Note: the PDK is modified. The flow below ran on ASAP7 with modified .lib files, in which the cells' delays, pin capacitances and power were randomly rescaled. The results are therefore not those of the original ASAP7. The other PDK files (.lef, .gds, wire RC) are unchanged.

## src/rtl/dma_channel_regfile.sv

```systemverilog
// Per-channel DMA register file: base/current address and count, mode, mask and TC status.
// CPU reads return one cycle after the access; transfer steps update the current registers each cycle.
module dma_channel_regfile #(
  parameter int CHANNELS     = 4,
  parameter int DATAWIDTH    = 8,
  parameter int ADDRESSWIDTH = 2 * DATAWIDTH,
  localparam int CHW         = (CHANNELS > 1) ? $clog2(CHANNELS) : 1
) (
  input  logic                    CLK,
  input  logic                    RESET_N,
  input  logic                    CS_N,
  input  logic                    IOR_N,
  input  logic                    IOW_N,
  input  logic [CHW-1:0]          REG_CH,
  input  logic [1:0]              REG_FN,
  input  logic [DATAWIDTH-1:0]    DB_IN,
  output logic [DATAWIDTH-1:0]    DB_OUT,
  output logic                    DB_OE,
  input  logic                    XFER_STEP,
  input  logic [CHW-1:0]          XFER_CH,
  output logic [ADDRESSWIDTH-1:0] CUR_ADDR,
  output logic                    TC,
  output logic [CHANNELS-1:0]     CH_MASK
);

  localparam logic [ADDRESSWIDTH-1:0] ONE = ADDRESSWIDTH'(1);

  logic [ADDRESSWIDTH-1:0] baseAddr [CHANNELS];
  logic [ADDRESSWIDTH-1:0] curAddr  [CHANNELS];
  logic [ADDRESSWIDTH-1:0] baseCnt  [CHANNELS];
  logic [ADDRESSWIDTH-1:0] curCnt   [CHANNELS];
  logic [CHANNELS-1:0]     autoInit;
  logic [CHANNELS-1:0]     decMode;
  logic [CHANNELS-1:0]     tcStatus;
  logic                    bytePtr;

  logic                    wrAcc;
  logic                    rdAcc;
  logic                    ptrFn;
  logic [CHANNELS-1:0]     stepHit;
  logic [CHANNELS-1:0]     tcHit;
  logic [DATAWIDTH-1:0]    rdData;

  always_comb begin
    wrAcc    = ~CS_N & ~IOW_N & IOR_N;
    rdAcc    = ~CS_N & ~IOR_N & IOW_N;
    ptrFn    = ~REG_FN[1];
    stepHit  = '0;
    tcHit    = '0;
    rdData   = '0;
    CUR_ADDR = '0;
    for (int i = 0; i < CHANNELS; i++) begin
      // A CPU address/count write to the stepping channel wins; the step is lost.
      stepHit[i] = XFER_STEP && (XFER_CH == CHW'(i)) && !CH_MASK[i] &&
                   !(wrAcc && ptrFn && (REG_CH == CHW'(i)));
      tcHit[i]   = stepHit[i] && (curCnt[i] == '0);
      if (XFER_CH == CHW'(i)) CUR_ADDR = curAddr[i];
      if (REG_CH == CHW'(i)) begin
        case (REG_FN)
          2'b00: rdData = bytePtr ? curAddr[i][ADDRESSWIDTH-1:DATAWIDTH] : curAddr[i][DATAWIDTH-1:0];
          2'b01: rdData = bytePtr ? curCnt[i][ADDRESSWIDTH-1:DATAWIDTH]  : curCnt[i][DATAWIDTH-1:0];
          2'b10: rdData[1:0] = {decMode[i], autoInit[i]};
          default: ;
        endcase
      end
    end
    if (REG_FN == 2'b11) rdData[CHANNELS-1:0] = tcStatus;
  end

  always_ff @(posedge CLK or negedge RESET_N) begin
    if (!RESET_N) begin
      for (int i = 0; i < CHANNELS; i++) begin
        baseAddr[i] <= '0;
        curAddr[i]  <= '0;
        baseCnt[i]  <= '0;
        curCnt[i]   <= '0;
      end
      autoInit <= '0;
      decMode  <= '0;
      tcStatus <= '0;
      CH_MASK  <= '0;
      bytePtr  <= 1'b0;
      DB_OUT   <= '0;
      DB_OE    <= 1'b0;
      TC       <= 1'b0;
    end else begin
      for (int i = 0; i < CHANNELS; i++) begin
        if (wrAcc && (REG_CH == CHW'(i)) && (REG_FN == 2'b00)) begin
          if (bytePtr) begin
            baseAddr[i][ADDRESSWIDTH-1:DATAWIDTH] <= DB_IN;
            curAddr[i][ADDRESSWIDTH-1:DATAWIDTH]  <= DB_IN;
          end else begin
            baseAddr[i][DATAWIDTH-1:0] <= DB_IN;
            curAddr[i][DATAWIDTH-1:0]  <= DB_IN;
          end
        end else if (stepHit[i]) begin
          if (tcHit[i] && autoInit[i]) curAddr[i] <= baseAddr[i];
          else if (decMode[i])         curAddr[i] <= curAddr[i] - ONE;
          else                         curAddr[i] <= curAddr[i] + ONE;
        end

        if (wrAcc && (REG_CH == CHW'(i)) && (REG_FN == 2'b01)) begin
          if (bytePtr) begin
            baseCnt[i][ADDRESSWIDTH-1:DATAWIDTH] <= DB_IN;
            curCnt[i][ADDRESSWIDTH-1:DATAWIDTH]  <= DB_IN;
          end else begin
            baseCnt[i][DATAWIDTH-1:0] <= DB_IN;
            curCnt[i][DATAWIDTH-1:0]  <= DB_IN;
          end
        end else if (stepHit[i]) begin
          if (tcHit[i] && autoInit[i]) curCnt[i] <= baseCnt[i];
          else                         curCnt[i] <= curCnt[i] - ONE;
        end

        if (wrAcc && (REG_CH == CHW'(i)) && (REG_FN == 2'b10)) begin
          autoInit[i] <= DB_IN[0];
          decMode[i]  <= DB_IN[1];
        end

        // Finishing the high count byte arms the channel.
        if (wrAcc && (REG_CH == CHW'(i)) && (REG_FN == 2'b01) && bytePtr)
          CH_MASK[i] <= 1'b0;
        else if ((wrAcc && (REG_CH == CHW'(i)) && (REG_FN == 2'b11) && DB_IN[1]) ||
                 (tcHit[i] && !autoInit[i]))
          CH_MASK[i] <= 1'b1;
      end

      tcStatus <= ((rdAcc && (REG_FN == 2'b11)) ? '0 : tcStatus) | tcHit;

      if (wrAcc && (REG_FN == 2'b11) && DB_IN[0]) bytePtr <= 1'b0;
      else if ((wrAcc || rdAcc) && ptrFn)         bytePtr <= ~bytePtr;

      DB_OE <= rdAcc;
      if (rdAcc) DB_OUT <= rdData;
      TC <= |tcHit;
    end
  end

endmodule

```

## config.mk

```make
export PLATFORM = asap7
export DESIGN_NAME = dma_channel_regfile
export DESIGN_NICKNAME = d
export VERILOG_FILES = /design/src/rtl/dma_channel_regfile.sv
export SDC_FILE = /design/constraint.sdc
export NUM_CORES = 1
export LEC_CHECK = 0
export BC_NLDM_LIB_FILES = /design/modified/asap7sc7p5t_AO_RVT_FF_nldm_211120.lib /design/modified/asap7sc7p5t_INVBUF_RVT_FF_nldm_220122.lib /design/modified/asap7sc7p5t_OA_RVT_FF_nldm_211120.lib /design/modified/asap7sc7p5t_SIMPLE_RVT_FF_nldm_211120.lib /design/modified/asap7sc7p5t_SEQ_RVT_FF_nldm_220123.lib
export BUFFER_PORTS_ARGS = -buffer_cell BUFx2_ASAP7_75t_R
export CAP_MARGIN = 0
export CORE_UTILIZATION = 40
export CORNER = BC
export DETAILED_ROUTE_END_ITERATION = 10
export HOLD_SLACK_MARGIN = 3.0
export PLACE_DENSITY = 0.67
export SYNTH_ARGS = -nofsm -noshare
export SYNTH_HDL_FRONTEND = slang
export SYNTH_SLANG_ARGS = --single-unit
```

## constraint.sdc

```tcl
# times in ps, capacitances in fF
create_clock -name CLK -period 270 [get_ports CLK]
set_input_delay 40.5 -clock CLK [delete_from_list [all_inputs] [get_ports CLK]]
set_output_delay 40.5 -clock CLK [all_outputs]
set_load 5 [all_outputs]
```

## asap7_excerpts/config.mk

```make
# Excerpt of asap7/config.mk
# The design's config.mk overrides what is set with ?=.
export DONT_USE_CELLS          = *x1p*_ASAP7* *xp*_ASAP7*
export DONT_USE_CELLS          += SDF* ICG*
export MIN_ROUTING_LAYER       ?= M2
export MIN_CLK_ROUTING_LAYER   ?= M4
export MAX_ROUTING_LAYER       ?= M7
```

## asap7_excerpts/tech.lef

```lef
# Excerpt of asap7/lef/asap7_tech_1x_201209.lef
LAYER M1
  TYPE ROUTING ;
  DIRECTION VERTICAL ;
  PITCH 0.036 ;
  WIDTH 0.018 ;
END M1
LAYER M2
  TYPE ROUTING ;
  DIRECTION HORIZONTAL ;
  WIDTH 0.018 ;
  PITCH 0.045 0.036 ;
END M2
LAYER M3
  TYPE ROUTING ;
  DIRECTION VERTICAL ;
  PITCH 0.036 ;
  WIDTH 0.018 ;
END M3
LAYER M4
  TYPE ROUTING ;
  DIRECTION HORIZONTAL ;
  PITCH 0.048 ;
  WIDTH 0.024 ;
END M4
LAYER M5
  TYPE ROUTING ;
  DIRECTION VERTICAL ;
  PITCH 0.048 ;
  WIDTH 0.024 ;
END M5
LAYER M6
  TYPE ROUTING ;
  DIRECTION HORIZONTAL ;
  PITCH 0.064 ;
  WIDTH 0.032 ;
END M6
LAYER M7
  TYPE ROUTING ;
  DIRECTION VERTICAL ;
  PITCH 0.064 ;
  WIDTH 0.032 ;
  TYPE ROUTING ;
  DIRECTION VERTICAL ;
END M7
# Excerpt of asap7/lef/asap7sc7p5t_28_R_1x_220121a.lef
SITE asap7sc7p5t
  CLASS CORE ;
  SIZE 0.054 BY 0.270 ;
END asap7sc7p5t
```

## asap7_excerpts/setRC.tcl

```tcl
# Excerpt of asap7/setRC.tcl
# kohm/um and fF/um, for estimates until the routed wires are extracted.
set_layer_rc -layer M2 -resistance 4.62311E-02 -capacitance 1.84542E-01
set_layer_rc -layer M3 -resistance 3.63251E-02 -capacitance 1.53955E-01
set_layer_rc -layer M4 -resistance 2.03083E-02 -capacitance 1.89434E-01
set_layer_rc -layer M5 -resistance 1.93005E-02 -capacitance 1.71593E-01
set_layer_rc -layer M6 -resistance 1.18619E-02 -capacitance 1.76146E-01
set_layer_rc -layer M7 -resistance 1.25311E-02 -capacitance 1.47030E-01
set_wire_rc -signal -resistance 3.23151E-02 -capacitance 1.73323E-01
set_wire_rc -clock -resistance 5.13971E-02 -capacitance 1.44549E-01
```

## asap7_excerpts/modified/cells.lib

```liberty
/* Modified .lib (not the original ASAP7 values) */
/* Excerpt of the modified library that the flow read. It holds, for a selection of cell families,
   the type with the most total area after synthesis of run 1. Some cells of the worst setup path
   after synthesis of run 1 are included. Some of that path's arcs have their delay table, with only
   the index points near the path's slews and loads. Where several tables fit an arc's edges, the
   slowest sets its delay; tables that set no delay on this path are left out. The other tables are
   samples, cut to their first index points. Units and nominal conditions, the same in each file,
   are given once. Other cells, attributes and tables are omitted. */
/* /design/modified/asap7sc7p5t_AO_RVT_FF_nldm_211120.lib (modified) */
library (asap7sc7p5t_AO_RVT_FF_nldm_211120) {
  delay_model : table_lookup;
  capacitive_load_unit (1,ff);
  leakage_power_unit : "1pW";
  time_unit : "1ps";
  voltage_unit : "1V";
  nom_voltage : 0.77;
  lu_table_template (delay_template_7x7_x1) {
    variable_1 : input_net_transition;
    variable_2 : total_output_net_capacitance;
  }
  power_lut_template (power_template_7x7_x1) {
    variable_1 : input_transition_time;
    variable_2 : total_output_net_capacitance;
  }
  cell (AO21x1_ASAP7_75t_R) {
    area : 0.08748;
    leakage_power () {
      value : 61.5113;
    }
    pin (Y) {
      direction : output;
      function : "(A1 * A2) + (B)";
      internal_power () {
        related_pin : "B";
        when : "(!A1 * !A2)";
        rise_power (power_template_7x7_x1) {
          index_1 ("5, 10, 20");
          index_2 ("0.72, 1.44");
          values ( \
            "0.144493, 0.151291", \
            "0.137555, 0.143149", \
            "0.133493, 0.138563" \
          );
        }
      }
    }
    pin (A1) {
      direction : input;
      capacitance : 0.582808;
    }
    pin (A2) {
      direction : input;
      capacitance : 0.596123;
    }
    pin (B) {
      direction : input;
      capacitance : 0.596395;
    }
  }
  cell (AO21x2_ASAP7_75t_R) {
    area : 0.10206;
    pin (Y) {
      direction : output;
      function : "(A1 * A2) + (B)";
      timing () {
        related_pin : "A2";
        timing_sense : positive_unate;
        timing_type : combinational;
        cell_fall (delay_template_7x7_x1) {
          index_1 ("5, 10");
          index_2 ("1.44, 2.88, 5.76");
          values ( \
            "13.2201, 15.1728, 18.4159", \
            "14.2684, 16.2217, 19.4772" \
          );
        }
      }
    }
    pin (A1) {
      direction : input;
      capacitance : 0.582457;
    }
    pin (A2) {
      direction : input;
      capacitance : 0.597425;
    }
    pin (B) {
      direction : input;
      capacitance : 0.597662;
    }
  }
  cell (AO32x1_ASAP7_75t_R) {
    area : 0.11664;
    pin (Y) {
      direction : output;
      function : "(A1 * A2 * A3) + (B1 * B2)";
      timing () {
        related_pin : "A2";
        timing_sense : positive_unate;
        timing_type : combinational;
        when : "(A1 * A3 * B1 * !B2)";
        cell_fall (delay_template_7x7_x1) {
          index_1 ("5, 10, 20, 40");
          index_2 ("0.72, 1.44");
          values ( \
            "15.9915, 17.9184", \
            "16.9034, 18.8328", \
            "18.7178, 20.6416", \
            "21.8593, 23.8094" \
          );
        }
      }
    }
    pin (A1) {
      direction : input;
      capacitance : 0.522577;
    }
    pin (A2) {
      direction : input;
      capacitance : 0.441553;
    }
    pin (A3) {
      direction : input;
      capacitance : 0.486401;
    }
    pin (B1) {
      direction : input;
      capacitance : 0.456754;
    }
    pin (B2) {
      direction : input;
      capacitance : 0.416504;
    }
  }
}
/* /design/modified/asap7sc7p5t_INVBUF_RVT_FF_nldm_220122.lib (modified) */
library (asap7sc7p5t_INVBUF_RVT_FF_nldm_211120) {
  lu_table_template (delay_template_7x7_x1) {
    variable_1 : input_net_transition;
    variable_2 : total_output_net_capacitance;
  }
  cell (BUFx2_ASAP7_75t_R) {
    area : 0.0729;
    leakage_power () {
      value : 83.4995;
    }
    pin (Y) {
      direction : output;
      function : "A";
      timing () {
        related_pin : "A";
        timing_sense : positive_unate;
        timing_type : combinational;
        cell_rise (delay_template_7x7_x1) {
          index_1 ("5, 10");
          index_2 ("1.44, 2.88, 5.76");
          values ( \
            "7.95646, 9.3904, 11.9331", \
            "8.9125, 10.3428, 12.887" \
          );
        }
      }
    }
    pin (A) {
      direction : input;
      capacitance : 0.600124;
    }
  }
  cell (INVx1_ASAP7_75t_R) {
    area : 0.04374;
    leakage_power () {
      value : 26.4191;
    }
    pin (Y) {
      direction : output;
      function : "!A";
      timing () {
        related_pin : "A";
        timing_sense : negative_unate;
        timing_type : combinational;
        cell_rise (delay_template_7x7_x1) {
          index_1 ("5, 10");
          index_2 ("0.72, 1.44, 2.88");
          values ( \
            "4.53029, 6.25288, 9.62597", \
            "5.8195, 7.71972, 11.0776" \
          );
        }
      }
    }
    pin (A) {
      direction : input;
      capacitance : 0.485438;
    }
  }
}
/* /design/modified/asap7sc7p5t_OA_RVT_FF_nldm_211120.lib (modified) */
library (asap7sc7p5t_OA_RVT_FF_nldm_211120) {
  lu_table_template (delay_template_7x7_x1) {
    variable_1 : input_net_transition;
    variable_2 : total_output_net_capacitance;
  }
  cell (OA21x2_ASAP7_75t_R) {
    area : 0.10206;
    leakage_power () {
      value : 113.657;
    }
    pin (Y) {
      direction : output;
      function : "(A1 * B) + (A2 * B)";
      timing () {
        related_pin : "A1";
        timing_sense : positive_unate;
        timing_type : combinational;
        cell_rise (delay_template_7x7_x1) {
          index_1 ("5, 10, 20");
          index_2 ("1.44, 2.88, 5.76");
          values ( \
            "9.15246, 10.6333, 13.1699", \
            "10.0077, 11.4889, 14.0235", \
            "11.6473, 13.1133, 15.6427" \
          );
        }
      }
    }
    pin (A1) {
      direction : input;
      capacitance : 0.482318;
    }
    pin (A2) {
      direction : input;
      capacitance : 0.505822;
    }
    pin (B) {
      direction : input;
      capacitance : 0.49633;
    }
  }
}
/* /design/modified/asap7sc7p5t_SIMPLE_RVT_FF_nldm_211120.lib (modified) */
library (asap7sc7p5t_SIMPLE_RVT_FF_nldm_250407) {
  lu_table_template (delay_template_7x7) {
    variable_1 : input_net_transition;
    variable_2 : total_output_net_capacitance;
  }
  power_lut_template (power_template_7x7) {
    variable_1 : input_transition_time;
    variable_2 : total_output_net_capacitance;
  }
  cell (AND3x1_ASAP7_75t_R) {
    area : 0.08748;
    cell_leakage_power : 88.3408;
    leakage_power () {
      value : 88.3408;
    }
    pin (Y) {
      direction : output;
      function : "(A * B * C)";
    }
    pin (A) {
      direction : input;
      capacitance : 0.561857;
    }
    pin (B) {
      direction : input;
      capacitance : 0.526704;
    }
    pin (C) {
      direction : input;
      capacitance : 0.555059;
    }
  }
  cell (AND4x2_ASAP7_75t_R) {
    area : 0.11664;
    pin (Y) {
      direction : output;
      function : "(A * B * C * D)";
      timing () {
        related_pin : "D";
        timing_sense : positive_unate;
        timing_type : combinational;
        cell_rise (delay_template_7x7) {
          index_1 ("10, 20, 40");
          index_2 ("2.88, 5.76");
          values ( \
            "28.6789, 33.7379", \
            "29.6704, 34.7276", \
            "31.2693, 36.3749" \
          );
        }
      }
    }
    pin (A) {
      direction : input;
      capacitance : 0.564889;
    }
    pin (B) {
      direction : input;
      capacitance : 0.527732;
    }
    pin (C) {
      direction : input;
      capacitance : 0.525776;
    }
    pin (D) {
      direction : input;
      capacitance : 0.541024;
    }
  }
  cell (AND5x2_ASAP7_75t_R) {
    area : 0.2916;
    pin (Y) {
      direction : output;
      function : "(A * B * C * D * E)";
      timing () {
        related_pin : "B";
        timing_sense : positive_unate;
        timing_type : combinational;
        cell_rise (delay_template_7x7) {
          index_1 ("20, 40");
          index_2 ("5.76, 11.52, 23.04");
          values ( \
            "33.6366, 42.2506, 57.6235", \
            "37.1032, 45.8214, 61.2412" \
          );
        }
      }
      timing () {
        related_pin : "E";
        timing_sense : positive_unate;
        timing_type : combinational;
        cell_rise (delay_template_7x7) {
          index_1 ("5, 10, 20");
          index_2 ("5.76, 11.52");
          values ( \
            "34.1053, 42.7377", \
            "34.8817, 43.5174", \
            "36.0526, 44.688" \
          );
        }
      }
    }
    pin (A) {
      direction : input;
      capacitance : 0.934502;
    }
    pin (B) {
      direction : input;
      capacitance : 0.893196;
    }
    pin (C) {
      direction : input;
      capacitance : 0.920535;
    }
    pin (D) {
      direction : input;
      capacitance : 0.891897;
    }
    pin (E) {
      direction : input;
      capacitance : 0.881818;
    }
  }
  cell (FAx1_ASAP7_75t_R) {
    area : 0.20412;
    cell_leakage_power : 116.344;
    leakage_power () {
      value : 116.344;
    }
    pin (CON) {
      direction : output;
      function : "(!A * !B) + (!A * !CI) + (!B * !CI)";
      timing () {
        related_pin : "A";
        timing_sense : negative_unate;
        timing_type : combinational;
        cell_rise (delay_template_7x7) {
          index_1 ("5, 10");
          index_2 ("0.72, 1.44, 2.88");
          values ( \
            "7.16351, 9.09126, 12.9044", \
            "7.8542, 9.78843, 13.6129" \
          );
        }
      }
    }
    pin (SN) {
      direction : output;
      function : "(A * B * !CI) + (A * !B * CI) + (!A * B * CI) + (!A * !B * !CI)";
    }
    pin (A) {
      direction : input;
      capacitance : 1.75722;
    }
    pin (B) {
      direction : input;
      capacitance : 1.9281;
    }
    pin (CI) {
      direction : input;
      capacitance : 1.42011;
    }
  }
  cell (NAND2x1_ASAP7_75t_R) {
    area : 0.08748;
    cell_leakage_power : 73.0228;
    leakage_power () {
      value : 73.0228;
    }
    pin (Y) {
      direction : output;
      function : "(!A) + (!B)";
      timing () {
        related_pin : "A";
        timing_sense : negative_unate;
        timing_type : combinational;
        cell_rise (delay_template_7x7) {
          index_1 ("5, 10");
          index_2 ("0.72, 1.44, 2.88");
          values ( \
            "4.03257, 5.07374, 7.09764", \
            "4.88487, 5.93226, 7.96994" \
          );
        }
      }
      internal_power () {
        related_pin : "B";
        rise_power (power_template_7x7) {
          index_1 ("5, 10, 20");
          index_2 ("0.72, 1.44, 2.88");
          values ( \
            "0.269352, 0.294488, 0.317488", \
            "0.245665, 0.267473, 0.29284", \
            "0.237291, 0.250337, 0.267841" \
          );
        }
      }
    }
    pin (A) {
      direction : input;
      capacitance : 1.15451;
    }
    pin (B) {
      direction : input;
      capacitance : 1.15619;
    }
  }
  cell (NOR2x1_ASAP7_75t_R) {
    area : 0.08748;
    cell_leakage_power : 29.3587;
    leakage_power () {
      value : 29.3587;
    }
    pin (Y) {
      direction : output;
      function : "(!A * !B)";
    }
    pin (A) {
      direction : input;
      capacitance : 0.860658;
    }
    pin (B) {
      direction : input;
      capacitance : 0.87231;
    }
  }
  cell (NOR2x2_ASAP7_75t_R) {
    area : 0.1458;
    pin (Y) {
      direction : output;
      function : "(!A * !B)";
      timing () {
        related_pin : "B";
        timing_sense : negative_unate;
        timing_type : combinational;
        cell_fall (delay_template_7x7) {
          index_1 ("10, 20, 40, 80");
          index_2 ("2.88, 5.76");
          values ( \
            "6.61445, 9.1525", \
            "8.31816, 11.3377", \
            "10.5481, 14.4957", \
            "13.531, 18.7366" \
          );
        }
      }
    }
    pin (A) {
      direction : input;
      capacitance : 1.66556;
    }
    pin (B) {
      direction : input;
      capacitance : 1.759;
    }
  }
  cell (OR3x1_ASAP7_75t_R) {
    area : 0.08748;
    cell_leakage_power : 48.7805;
    leakage_power () {
      value : 48.7805;
    }
    pin (Y) {
      direction : output;
      function : "(A) + (B) + (C)";
      timing () {
        related_pin : "A";
        timing_sense : positive_unate;
        timing_type : combinational;
        cell_rise (delay_template_7x7) {
          index_1 ("5, 10");
          index_2 ("0.72, 1.44");
          values ( \
            "5.49204, 6.63636", \
            "6.26571, 7.41147" \
          );
        }
      }
    }
    pin (A) {
      direction : input;
      capacitance : 0.673306;
    }
    pin (B) {
      direction : input;
      capacitance : 0.631583;
    }
    pin (C) {
      direction : input;
      capacitance : 0.665656;
    }
  }
  cell (TIEHIx1_ASAP7_75t_R) {
    area : 0.04374;
    cell_leakage_power : 0.579447;
    leakage_power () {
      value : 0.579447;
    }
    pin (H) {
      direction : output;
      function : "1";
    }
  }
  cell (XNOR2x2_ASAP7_75t_R) {
    area : 0.16038;
    cell_leakage_power : 172.889;
    leakage_power () {
      value : 172.889;
    }
    pin (Y) {
      direction : output;
      function : "(A * B) + (!A * !B)";
      timing () {
        related_pin : "A";
        timing_sense : non_unate;
        timing_type : combinational;
        cell_rise (delay_template_7x7) {
          index_1 ("5, 10, 20");
          index_2 ("1.44, 2.88, 5.76");
          values ( \
            "14.3074, 15.8719, 18.6807", \
            "15.1046, 16.6728, 19.4788", \
            "16.4999, 18.0661, 20.8794" \
          );
        }
      }
    }
    pin (A) {
      direction : input;
      capacitance : 1.12553;
    }
    pin (B) {
      direction : input;
      capacitance : 1.05491;
    }
  }
}
/* /design/modified/asap7sc7p5t_SEQ_RVT_FF_nldm_220123.lib (modified) */
library (asap7sc7p5t_SEQ_RVT_FF_nldm_220123) {
  lu_table_template (delay_template_7x7) {
    variable_1 : input_net_transition;
    variable_2 : total_output_net_capacitance;
  }
  power_lut_template (passive_power_template_7x1) {
    variable_1 : input_transition_time;
  }
  cell (DFFASRHQNx1_ASAP7_75t_R) {
    area : 0.37908;
    leakage_power () {
      value : 125.843;
    }
    pin (QN) {
      direction : output;
      function : "IQN";
      timing () {
        related_pin : "CLK";
        timing_sense : non_unate;
        timing_type : rising_edge;
        cell_rise (delay_template_7x7) {
          index_1 ("5, 10, 20");
          index_2 ("2.88, 5.76");
          values ( \
            "25.0049, 30.231", \
            "25.83, 31.0551", \
            "27.2922, 32.5189" \
          );
        }
      }
    }
    pin (CLK) {
      direction : input;
      capacitance : 0.442774;
      internal_power () {
        when : "(!D * !RESETN * !SETN * !QN)";
        rise_power (passive_power_template_7x1) {
          index_1 ("5, 10, 20");
          values ( \
            "0.38802, 0.382406, 0.376968" \
          );
        }
      }
    }
    pin (D) {
      direction : input;
      capacitance : 0.548618;
    }
    pin (RESETN) {
      direction : input;
      capacitance : 0.70656;
    }
    pin (SETN) {
      direction : input;
      capacitance : 1.02472;
    }
    ff (IQN,IQNN) {
      clear : "!SETN";
      clocked_on : "CLK";
      next_state : "!D";
      preset : "!RESETN";
    }
  }
}
```

# results with the modified .lib
Use of the excerpt's cells after synthesis of run 1
Cells by type: DFFASRHQNx1 (number 283, total area 107.280 µm²); AO21x1 (number 326, total area 28.518 µm²); NAND2x1 (number 216, total area 18.896 µm²); OA21x2 (number 158, total area 16.125 µm²); NOR2x1 (number 171, total area 14.959 µm²); BUFx2 (number 199, total area 14.507 µm²); XNOR2x2 (number 68, total area 10.906 µm²); AND3x1 (number 76, total area 6.648 µm²); INVx1 (number 150, total area 6.561 µm²); OR3x1 (number 61, total area 5.336 µm²); AO32x1 (number 19, total area 2.216 µm²); AND5x2 (number 4, total area 1.166 µm²); FAx1 (number 4, total area 0.816 µm²); NOR2x2 (number 1, total area 0.146 µm²); AND4x2 (number 1, total area 0.117 µm²); AO21x2 (number 1, total area 0.102 µm²); TIEHIx1 (number 1, total area 0.044 µm²); types not in the excerpt (24) (number 563, total area 66.441 µm²); all cells (number 2302, total area 300.785 µm²).

Worst setup path after synthesis of run 1, arc by arc
Ideal clock, no wire load.

Path kind: reg-to-reg. Clock arrival at the launching flip-flop: 0.0 ps.

Arcs: DFFASRHQNx1 (arc CLK to QN, edge in and out rise to rise, input transition 0.0 ps, fanout 6, load 5.42 fF, arc delay 28.8 ps, output arrival 28.8 ps); AND5x2 (arc B to Y, edge in and out rise to rise, input transition 22.6 ps, fanout 5, load 3.69 fF, arc delay 31.0 ps, output arrival 59.8 ps); AND4x2 (arc D to Y, edge in and out rise to rise, input transition 17.9 ps, fanout 6, load 5.29 fF, arc delay 33.7 ps, output arrival 93.5 ps); AND5x2 (arc D to Y, edge in and out rise to rise, input transition 22.6 ps, fanout 5, load 3.22 fF, arc delay 32.9 ps, output arrival 126.4 ps); AND5x2 (arc E to Y, edge in and out rise to rise, input transition 16.6 ps, fanout 8, load 7.31 fF, arc delay 38.0 ps, output arrival 164.3 ps); NOR2x2 (arc B to Y, edge in and out rise to fall, input transition 27.7 ps, fanout 6, load 3.26 fF, arc delay 9.6 ps, output arrival 174.0 ps); AO32x1 (arc A2 to Y, edge in and out fall to fall, input transition 11.0 ps, fanout 1, load 0.60 fF, arc delay 16.8 ps, output arrival 190.7 ps); AO21x1 (arc B to Y, edge in and out fall to fall, input transition 6.4 ps, fanout 1, load 0.60 fF, arc delay 11.8 ps, output arrival 202.5 ps); AO21x2 (arc A2 to Y, edge in and out fall to fall, input transition 5.2 ps, fanout 1, load 0.55 fF, arc delay 12.1 ps, output arrival 214.6 ps).

Arrival: 214.6 ps. Required time: 267.4 ps. Setup slack: 52.8 ps.

# results with the modified .lib
==> results.cfg, run 1 <==
[timing]
period_needed_ps = 232
final.period_utilization_pct = 86.1
hold_viol_final = 0
slew_headroom_pct = 14.2
clock_skew_ps = 6.32
setup_violations = 0
grt_setup_unrepaired = false
tightestPinTransition_ps = 275
finalSetupTns_ps = 0
slew_viol_final = 0
max_freq_ghz = 4.30

[synth]
synth_top_area_share_pct = 35.7
synth-seq-cells = 283
synth-seq-area-share_pct = 35.7
synth_area_leaders = DFFASRHQNx1 36%, AO21x1 9.5%, NAND2x1 6.3%, OA21x2 5.4%, NOR2x1 5.0%
syn_area_um2 = 301
yosysWarnings = 1
synth_common_cells = 326 x AO21x1, 283 x DFFASRHQNx1, 216 x NAND2x1, 199 x BUFx2, 171 x NOR2x1
syn_avg_cell_area_um2 = 0.131
async_flop_share_pct = 100
synth_cell_types = 41
synth_flop_cell = DFFASRHQNx1
synth_most_common_cell = AO21x1
synth_top_cell_by_area = DFFASRHQNx1
syn_inst = 2302

[critical_path]
path_cells = AND5x2 -> AND5x1 -> AND5x1 -> AND4x1 -> BUFx3 -> NAND2x1 -> OA211x2 -> AO21x1 -> AO21x1
critPathLaunch = curCnt[33]$_DFFE_PN0P_
cp_top_family = simple AND/OR/NAND/NOR gates
r2r_setup_slack_ps = 38
worstPathMaxFanout = 26
crit_path_end = curAddr[37]$_DFFE_PN0P_
cp.arrival_ps = 270
r2r_start = curCnt[33]$_DFFE_PN0P_
r2r_end = curAddr[37]$_DFFE_PN0P_
path_class = flop to flop
path_depth = 9
crit_path_end_kind = flop
crit_buf_inv = 1
reg2regPathDepth = 9
cp_slowest_stage_delay_ps = 38
worstPathRequired_ps = 308
setup.worst_path.start_class = flop
cp_slowest_cell = AND5x1

[clock_tree]
clkTransAtPathRegs_ps = 10
cts_root_buffer = BUFx8
postCtsSetupBuffers = 0
clock_latency_ps = 44
numCtsBuffers = 16
clk_path_buf_depth = 3
cts_tree = done
cts_sinks = 283
htreeDepth = 1
cts_resized = 0
cts-hold-fix-buffers = 1

[die]
num_rows = 101
initial_core_util_pct = 40.3
die_h_um = 29.4
die_w_um = 29.4
core_area_um2 = 747
top_level_ports = 50
die_area_um2 = 866

[power]
netSwitchingFraction_pct = 37.1
ir_drop_uv = 13900
leakage_uw = 0.160
internal_power_uw = 4350
combPwrFrac_pct = 41.9
switchingPower_uw = 2570
seqPwrFrac_pct = 44.6
clkPwrFrac_pct = 13.5
powerDensity_mw_per_mm2 = 21600

[placement]
globalplace.congestion = 0.639
portBuffers = 49
placed_cell_area_um2 = 314
hpwlAfterDp_mm = 5.79

[grt]
grt-ovfl-total = 0
grt_pass1_wl_mm = 12.2
grt_use_m3_pct = 22.6
grtUsagem2_pct = 26.7
track_usage_pct = 11.2
grt_use_m4_pct = 3.04
grt_pass1_vias = 20300
grt_busiest_layer = M2
grt_max_degree = 114

[drt]
wl_per_cell_um = 3.02
ant_nets = 0
firstDrtPassIters = 4
drt_iter0_drc = 796
drc = 0
vias_per_cell = 8.69
vias = 24000
routed_wl_mm = 8.36

[run_status]
outcome = completed

[final_layout]
regArea_um2 = 107
nets = 2528
final_area_um2 = 320
drive_gt1_share_pct = 24.5
fill_cells = 3712
diodes = 0
multi_input_area_um2 = 172
syn_to_final_growth_pct = 6.38

[job]
cap_violations = 0

[min_path]
hold_path.class = input pin to async pin
[worst reg2reg max path, stage delays in order, from the launching register on]
cell and delay, ps:
DFFASRHQNx1 31, AND5x2 33, AND5x1 39, AND5x1 32, AND4x1 25, BUFx3 17, NAND2x1 14, OA211x2 14
AO21x1 12, AO21x1 11
[layout by cell type (no fill, tap or decap), drive strengths merged, types with 4 or more instances in the layout]
cell | synthesis | layout
AOI22 | 30 | 30
BUF | 201 | 123
OAI22 | 9 | 9
AND2 | 56 | 56
DFFASRHQN | 283 | 283
XNOR2 | 68 | 68
FA | 4 | 4
AO32 | 19 | 19
AND3 | 76 | 76
AO221 | 29 | 29
OA21 | 158 | 158
OR2 | 29 | 29
TIEHI | 1 | 283
AOI21 | 63 | 63
AO22 | 12 | 12
INV | 150 | 153
OA22 | 14 | 14
OR5 | 17 | 17
OA211 | 119 | 119
AND4 | 66 | 66
OAI21 | 33 | 33
XOR2 | 29 | 29
OR3 | 61 | 61
NOR2 | 172 | 172
AND5 | 19 | 19
AO21 | 327 | 327
NAND2 | 216 | 216
OR4 | 28 | 28
[per-layer routing]
layer	share of wire (%)	wire length, um	vias up
M4	14	1160	148
M7	0.012	1	-
M2	34	2850	13400
M6	0	0	2
M1	-	-	8236
M5	3.3	277	6
M3	49	4070	2162
[through the flow]
stage	worst slack [ps]	hold WS [ps]	total power (uW)	std cells	util [%]
2_1_floorplan	52.8	21.0	5570	2584	-
3_3_place_gp	32.9	21.6	5920	2738	42.1
3_5_place_dp	29.7	22.2	5950	2738	42.1
4_1_cts	40.9	7.33	6880	2762	42.9
5_1_grt	34.0	7.24	7090	2762	42.9
6_report	37.6	8.32	6930	2762	42.9
[logic make-up (layout without fill, tap and decap cells)]
| logic type | after synthesis | in the layout | synth area share (%) |
|---|---|---|---|
| AO/OA/AOI/OAI | 826 | 826 | 29.2 |
| adder cells (fa/ha/maj) | 4 | 4 | 0.271 |
| flip-flops | 283 | 283 | 35.7 |
| buffers and inverters | 351 | 276 | 7.06 |
| AND/OR/NAND/NOR | 740 | 740 | 22.6 |
| other | 1 | 283 | 0.0145 |
| XOR/XNOR | 97 | 97 | 5.17 |
[how the worst min path moves through the flow]
stage / startpoint / end / slack [ps] / cells after the start
2_1_floorplan: baseAddr[55]$_DFFE_PN0P_ / baseAddr[55]$_DFFE_PN0P_ / 21 / 1
3_3_place_gp: baseAddr[55]$_DFFE_PN0P_ / baseAddr[55]$_DFFE_PN0P_ / 22 / 1
4_1_cts: RESET_N / baseAddr[37]$_DFFE_PN0P_ / 7 / 2
5_1_grt: RESET_N / baseAddr[37]$_DFFE_PN0P_ / 7 / 2
3_5_place_dp: baseAddr[55]$_DFFE_PN0P_ / baseAddr[55]$_DFFE_PN0P_ / 22 / 1
6_report: RESET_N / curAddr[33]$_DFFE_PN0P_ / 8 / 2
[power by group through the flow]
stage          clock [uW]  sequential [uW]  combinational, uW
2_1_floorplan           0             2670               2900
3_3_place_gp            0             3080               2840
3_5_place_dp            0             3090               2860
4_1_cts               940             3060               2880
5_1_grt               979             3100               3010
6_report              936             3090               2900
[area by class of cell]
type                    count  share of cell area, %
well taps                 253                   2.31
clock buffers              20                   1.70
tie cells                 283                   3.87
clock inverters             3                 0.0592
repair buffers            103                   2.67
flip-flops and latches    283                   33.5
inverters                 150                   2.05
multi-input cells        1667                   53.8
[registers in the layout (all words and copies together), names as in the netlist]
signal and count:
baseAddr 64, autoInit 4, DB_OUT 8, DB_OE 1, decMode 4, curCnt 64, curAddr 64, bytePtr 1
TC 1, CH_MASK 4, tcStatus 4, baseCnt 64
Power figures use the tool's default switching activity.
==> run 2, diff against run 1 <==
Settings changed: PLACE_DENSITY 0.67 to 0.69.
Clock period 270 ps to 200 ps, I/O delays scaled along.
# results with the modified .lib
==> run 2 against run 1 <==
  * Combinational power up 53%
  * Clock skew up 1.6 ps
  * Clock power up 41%
  * Register-to-register slack worse by 35 ps
  * Largest power group is now combinational cells
  * Sequential share of layout area down 1.3 points
  * Cell area up 4.1%
  * Fmax up 18%
  * Highest routed layer unchanged
  * First-iteration DRC count down 4.9%
  * Wire length up 0.77%
  * Critical path depth up 1
==> results.cfg, run 2 (synthesis results as in run 1) <==
[run_status]
outcome = completed

[critical_path]
setup.worst_path.start_class = flop
cp_slowest_stage_delay_ps = 29
r2r_start = curCnt[35]$_DFFE_PN0P_
r2r_setup_slack_ps = 3
worstPathMaxFanout = 5
reg2regPathDepth = 10
cp.arrival_ps = 235
r2r_end = curAddr[36]$_DFFE_PN0P_
cp_slowest_cell = AND5x2
path_class = flop to flop
worstPathRequired_ps = 237
crit_path_end_kind = flop
path_cells = AND5x2 -> AND5x2 -> AND5x1 -> AND4x1 -> BUFx8 -> BUFx6f -> NAND2x1 -> OA211x2 -> AO21x1 -> AO21x1

[drt]
drt_iter0_drc = 757
dr_wl_m4_mm = 1.17
wl_per_cell_um = 2.91
routed_wl_mm = 8.42
vias = 24400
ant_nets = 0
firstDrtPassIters = 4
vias_per_cell = 8.42
m2Wirelength_mm = 2.83
drc = 0
m3_wirelength_mm = 4.19

[final_layout]
mostFrequentLayoutCell = AO21x1
diodes = 0
syn_to_final_growth_pct = 10.7
drive_gt1_share_pct = 28.3
final_cell_mix = 326 x AO21x1, 283 x DFFASRHQNx1, 283 x TIEHIx1, 216 x NAND2x1, 171 x NOR2x1
nets = 2655

[die]
core_area_um2 = 747
die_area_um2 = 866
die_w_um = 29.4
die_h_um = 29.4
num_rows = 101
initial_core_util_pct = 40.3
top_level_ports = 50

[placement]
hpwlAfterDp_mm = 6.02
portBuffers = 49
globalplace.congestion = 0.631

[power]
ir_drop_uv = 17800
finalPower_uw = 9600
powerDensity_mw_per_mm2 = 28800
leakage_uw = 0.172

[timing]
grt_setup_unrepaired = true
slew_headroom_pct = 23.8
slew_viol_final = 0
hold_viol_final = 0
period_needed_ps = 197
tightestPinTransition_ps = 244
setup_violations = 0
final.period_utilization_pct = 98.7
max_freq_ghz = 5.07
clock_skew_ps = 7.90
finalSetupTns_ps = 0

[job]
cap_violations = 0

[clock_tree]
cts_sinks = 283
cts_root_buffer = BUFx8
clkTransAtPathRegs_ps = 17
clock_latency_ps = 45
numCtsBuffers = 17
cts_tree = done
clk_path_buf_depth = 3
htreeDepth = 1

[grt]
grt_pass1_vias = 20700
grt-ovfl-total = 0
grt_max_degree = 86
grt_pass1_wl_mm = 12.3
track_usage_pct = 11.3

[min_path]
min_to = baseCnt[48]$_DFFE_PN0P_
whs_path_depth = 2
hold_path.class = input pin to flop
hold_path_startpoint = DB_IN[0]
[run 2: repair_timing]
| item | in CTS | in global routing |
|---|---|---|
| gates resized for setup | 4 | 1 |
| gates cloned | 1 | 0 |
| setup endpoints to repair | 3 | 7 |
| setup buffers | 5 | 0 |
| hold endpoints to repair | 9 | 0 |
| hold buffers | 1 | 0 |
| pin swaps | 2 | 3 |
[run 2: how the worst max path moves through the flow]
stage | from | endpoint | slack, ps | depth (start not counted)
after global routing | curCnt[36]$_DFFE_PN0P_ | curAddr[36]$_DFFE_PN0P_ | -0.5 | 10
after floorplan | curCnt[34]$_DFFE_PN0P_ | curCnt[42]$_DFFE_PN0P_ | -6 | 9
final | curCnt[35]$_DFFE_PN0P_ | curAddr[36]$_DFFE_PN0P_ | 3 | 10
after CTS | curCnt[3]$_DFFE_PN0P_ | curAddr[9]$_DFFE_PN0P_ | 3 | 8
after global placement | curCnt[35]$_DFFE_PN0P_ | curAddr[44]$_DFFE_PN0P_ | 3 | 9
after detailed placement | curCnt[3]$_DFFE_PN0P_ | curAddr[12]$_DFFE_PN0P_ | 2 | 9
[run 2: stage by stage]
stage | utilization [%] | hold WS (ps) | setup WS [ps] | cells | cell area [um2]
global placement | 43.6 | 21.7 | 3.10 | 2858 | 326
CTS | 44.6 | 5.11 | 3.48 | 2893 | 333
finish | 44.6 | 3.75 | 2.58 | 2893 | 333
global route | 44.6 | 4.24 | -0.517 | 2893 | 333
floorplan | - | 20.9 | -6.27 | 2584 | 313
detailed placement | 43.6 | 22.1 | 2.28 | 2858 | 326
[run 2: final cells by class]
type | instances | area, um2
repair buffers | 229 | 20.3
inverters | 150 | 6.56
well taps | 253 | 7.38
flip-flops and latches | 283 | 107
clock inverters | 9 | 0.889
tie cells | 283 | 12.4
multi-input cells | 1667 | 173
clock buffers | 19 | 5.48
fillers | 3706 | 414
[run 2: power breakdown]
group          leakage (uW)  switching [uW]  internal, uW
clock network       0.00564             754           561
registers            0.0231             701          3150
logic                 0.144            2110          2330
[run 2: critical path: cells and delay by family (launching register included)]
family          cells  cell delay [ps]
flops               1               24
buf+inv             2               21
compound gates      3               37
simple gates        5              110
[run 2: routing by layer]
layer	share of wire (%)	track usage, %	vias to the layer above
M1	-	-	8494
M2	34	27.2	13700
M3	50	23.2	2000
M4	14	2.74	166
M5	2.8	2.06	6
M6	0.012	0	2
M7	0.012	0	-
==> run 3, diff against run 2 <==
Settings changed: CELL_PAD_IN_SITES_DETAIL_PLACEMENT from default to 1, CELL_PAD_IN_SITES_GLOBAL_PLACEMENT from default to 2, PLACE_DENSITY 0.69 to 0.88, SKIP_CTS_REPAIR_TIMING from default to 1.
Clock period 200 ps to 230 ps, I/O delays scaled along.
# results with the modified .lib
==> run 3 against run 2 <==
  * First-iteration DRC count fell by 0.53%
  * Wire length is 5.3% higher
  * Clock power shrank 15%
  * Clock-buffer cell count fell by 1
  * Non-clock buffer count fell by 86
  * Worst hold slack gained 5.6 ps
  * Die area is the same
  * Global-route usage grew 0.64 points
  * Sequential share of layout area rose by 0.88 points
  * Core utilization shrank 1.2 points
  * Highest routed layer is now M5
==> results.cfg, run 3 (synthesis results as in run 1) <==
[clock_tree]
cts_tree = done
clock_latency_ps = 42
clkTransAtPathRegs_ps = 12
clk_path_buf_depth = 3
htreeDepth = 1
numCtsBuffers = 17
cts_root_buffer = BUFx8
cts_sinks = 283

[die]
die_h_um = 29.4
die_w_um = 29.4
die_area_um2 = 866
top_level_ports = 50
num_rows = 101
initial_core_util_pct = 40.3
core_area_um2 = 747

[timing]
whs_ps = 9.39
slew_headroom_pct = 25.5
finalSetupTns_ps = 0
slew_viol_final = 0
setup_violations = 0
tightestPinTransition_ps = 238
final.period_utilization_pct = 97.4
max_freq_ghz = 4.47
clock_skew_ps = 5.12
grt_setup_unrepaired = false
period_needed_ps = 224
hold_viol_final = 0

[placement]
placed_cell_area_um2 = 318
hpwlAfterDp_mm = 6.27
globalplace.congestion = 0.629
portBuffers = 49

[power]
powerDensity_mw_per_mm2 = 25400
ir_drop_uv = 18900
leakage_uw = 0.164

[drt]
ant_nets = 0
vias = 24100
drc = 0
vias_per_cell = 8.57
drt_iter0_drc = 753
firstDrtPassIters = 4
wl_per_cell_um = 3.16
routed_wl_mm = 8.87

[critical_path]
r2r_setup_slack_ps = 6
cp.arrival_ps = 261
r2r_start = curCnt[35]$_DFFE_PN0P_
worstPathMaxFanout = 26
setup.worst_path.start_class = flop
reg2regPathDepth = 9
crit_path_end_kind = flop
worstPathRequired_ps = 267
r2r_end = curAddr[36]$_DFFE_PN0P_
path_class = flop to flop

[final_layout]
drive_gt1_share_pct = 25.6
final_area_um2 = 324
nets = 2569
final_cell_mix = 326 x AO21x1, 283 x DFFASRHQNx1, 283 x TIEHIx1, 216 x NAND2x1, 171 x NOR2x1
syn_to_final_growth_pct = 7.75
fill_cells = 4735
mostFrequentLayoutCell = AO21x1
diodes = 0
fin_util_pct = 43.4

[grt]
grt_use_m3_pct = 25.4
grtUsagem2_pct = 29.0
track_usage_pct = 11.9
grt_pass1_vias = 21400
grt-ovfl-total = 0
grt_max_degree = 104
grt_pass1_wl_mm = 13.0
grt_use_m4_pct = 1.92
grt_busiest_layer = M2

[job]
cap_violations = 0

[min_path]
hold_path.class = input pin to async pin

[run_status]
outcome = completed
[run 3: cell type report]
class	count	area (um2)	area share [%]
Tap cell	253	7.38	2.28
Sequential cell	283	107	33.1
Multi-Input combinational cell	1667	172	53.1
Tie cell	283	12.4	3.82
Clock buffer	18	5.34	1.65
Inverter	150	6.56	2.02
Clock inverter	10	0.671	0.207
Timing Repair Buffer	143	12.3	3.78
[run 3: how the worst max path moves through the flow]
stage,startpoint,end,depth (start not counted)
6_report,curCnt[35]$_DFFE_PN0P_,curAddr[36]$_DFFE_PN0P_,9
5_1_grt,curCnt[34]$_DFFE_PN0P_,curAddr[34]$_DFFE_PN0P_,9
4_1_cts,curCnt[35]$_DFFE_PN0P_,curAddr[44]$_DFFE_PN0P_,9
3_5_place_dp,curCnt[34]$_DFFE_PN0P_,curAddr[44]$_DFFE_PN0P_,9
3_3_place_gp,curCnt[34]$_DFFE_PN0P_,curAddr[44]$_DFFE_PN0P_,9
2_1_floorplan,curCnt[33]$_DFFE_PN0P_,curAddr[43]$_DFFE_PN0P_,8
[run 3: power by group]
part           leakage, uW  internal, uW  switching [uW]
clock              0.00548           477             641
sequential          0.0231          2740             805
combinational        0.135          1940            1640
total                0.164          5160            3090
[run 3: stage by stage]
stage,std cells,setup slack [ps],power (uW)
5_1_grt,2807,5.58,8460
2_1_floorplan,2584,12.8,6540
4_1_cts,2806,12.0,8220
3_3_place_gp,2778,16.4,7050
6_report,2807,6.08,8250
3_5_place_dp,2778,15.7,7100
[run 3: metal layers]
| layer | vias up | share of wire, % | wire [um] |
|---|---|---|---|
| M3 | 1669 | 51 | 4510 |
| M6 | 0 | 0 | 0 |
| M7 | - | 0 | 0 |
| M2 | 13900 | 37 | 3250 |
| M4 | 123 | 10 | 929 |
| M5 | 0 | 2.0 | 175 |
| M1 | 8321 | - | - |
[run 3: critical path, stage by stage, from the launching register on]
cell and delay, ps:
DFFASRHQNx1 29, AND5x2 34, AND5x1 36, AND5x1 30, AND4x1 26, BUFx6f 12
NAND2x1 4, OA211x2 14, AO21x1 12, AO21x1 11
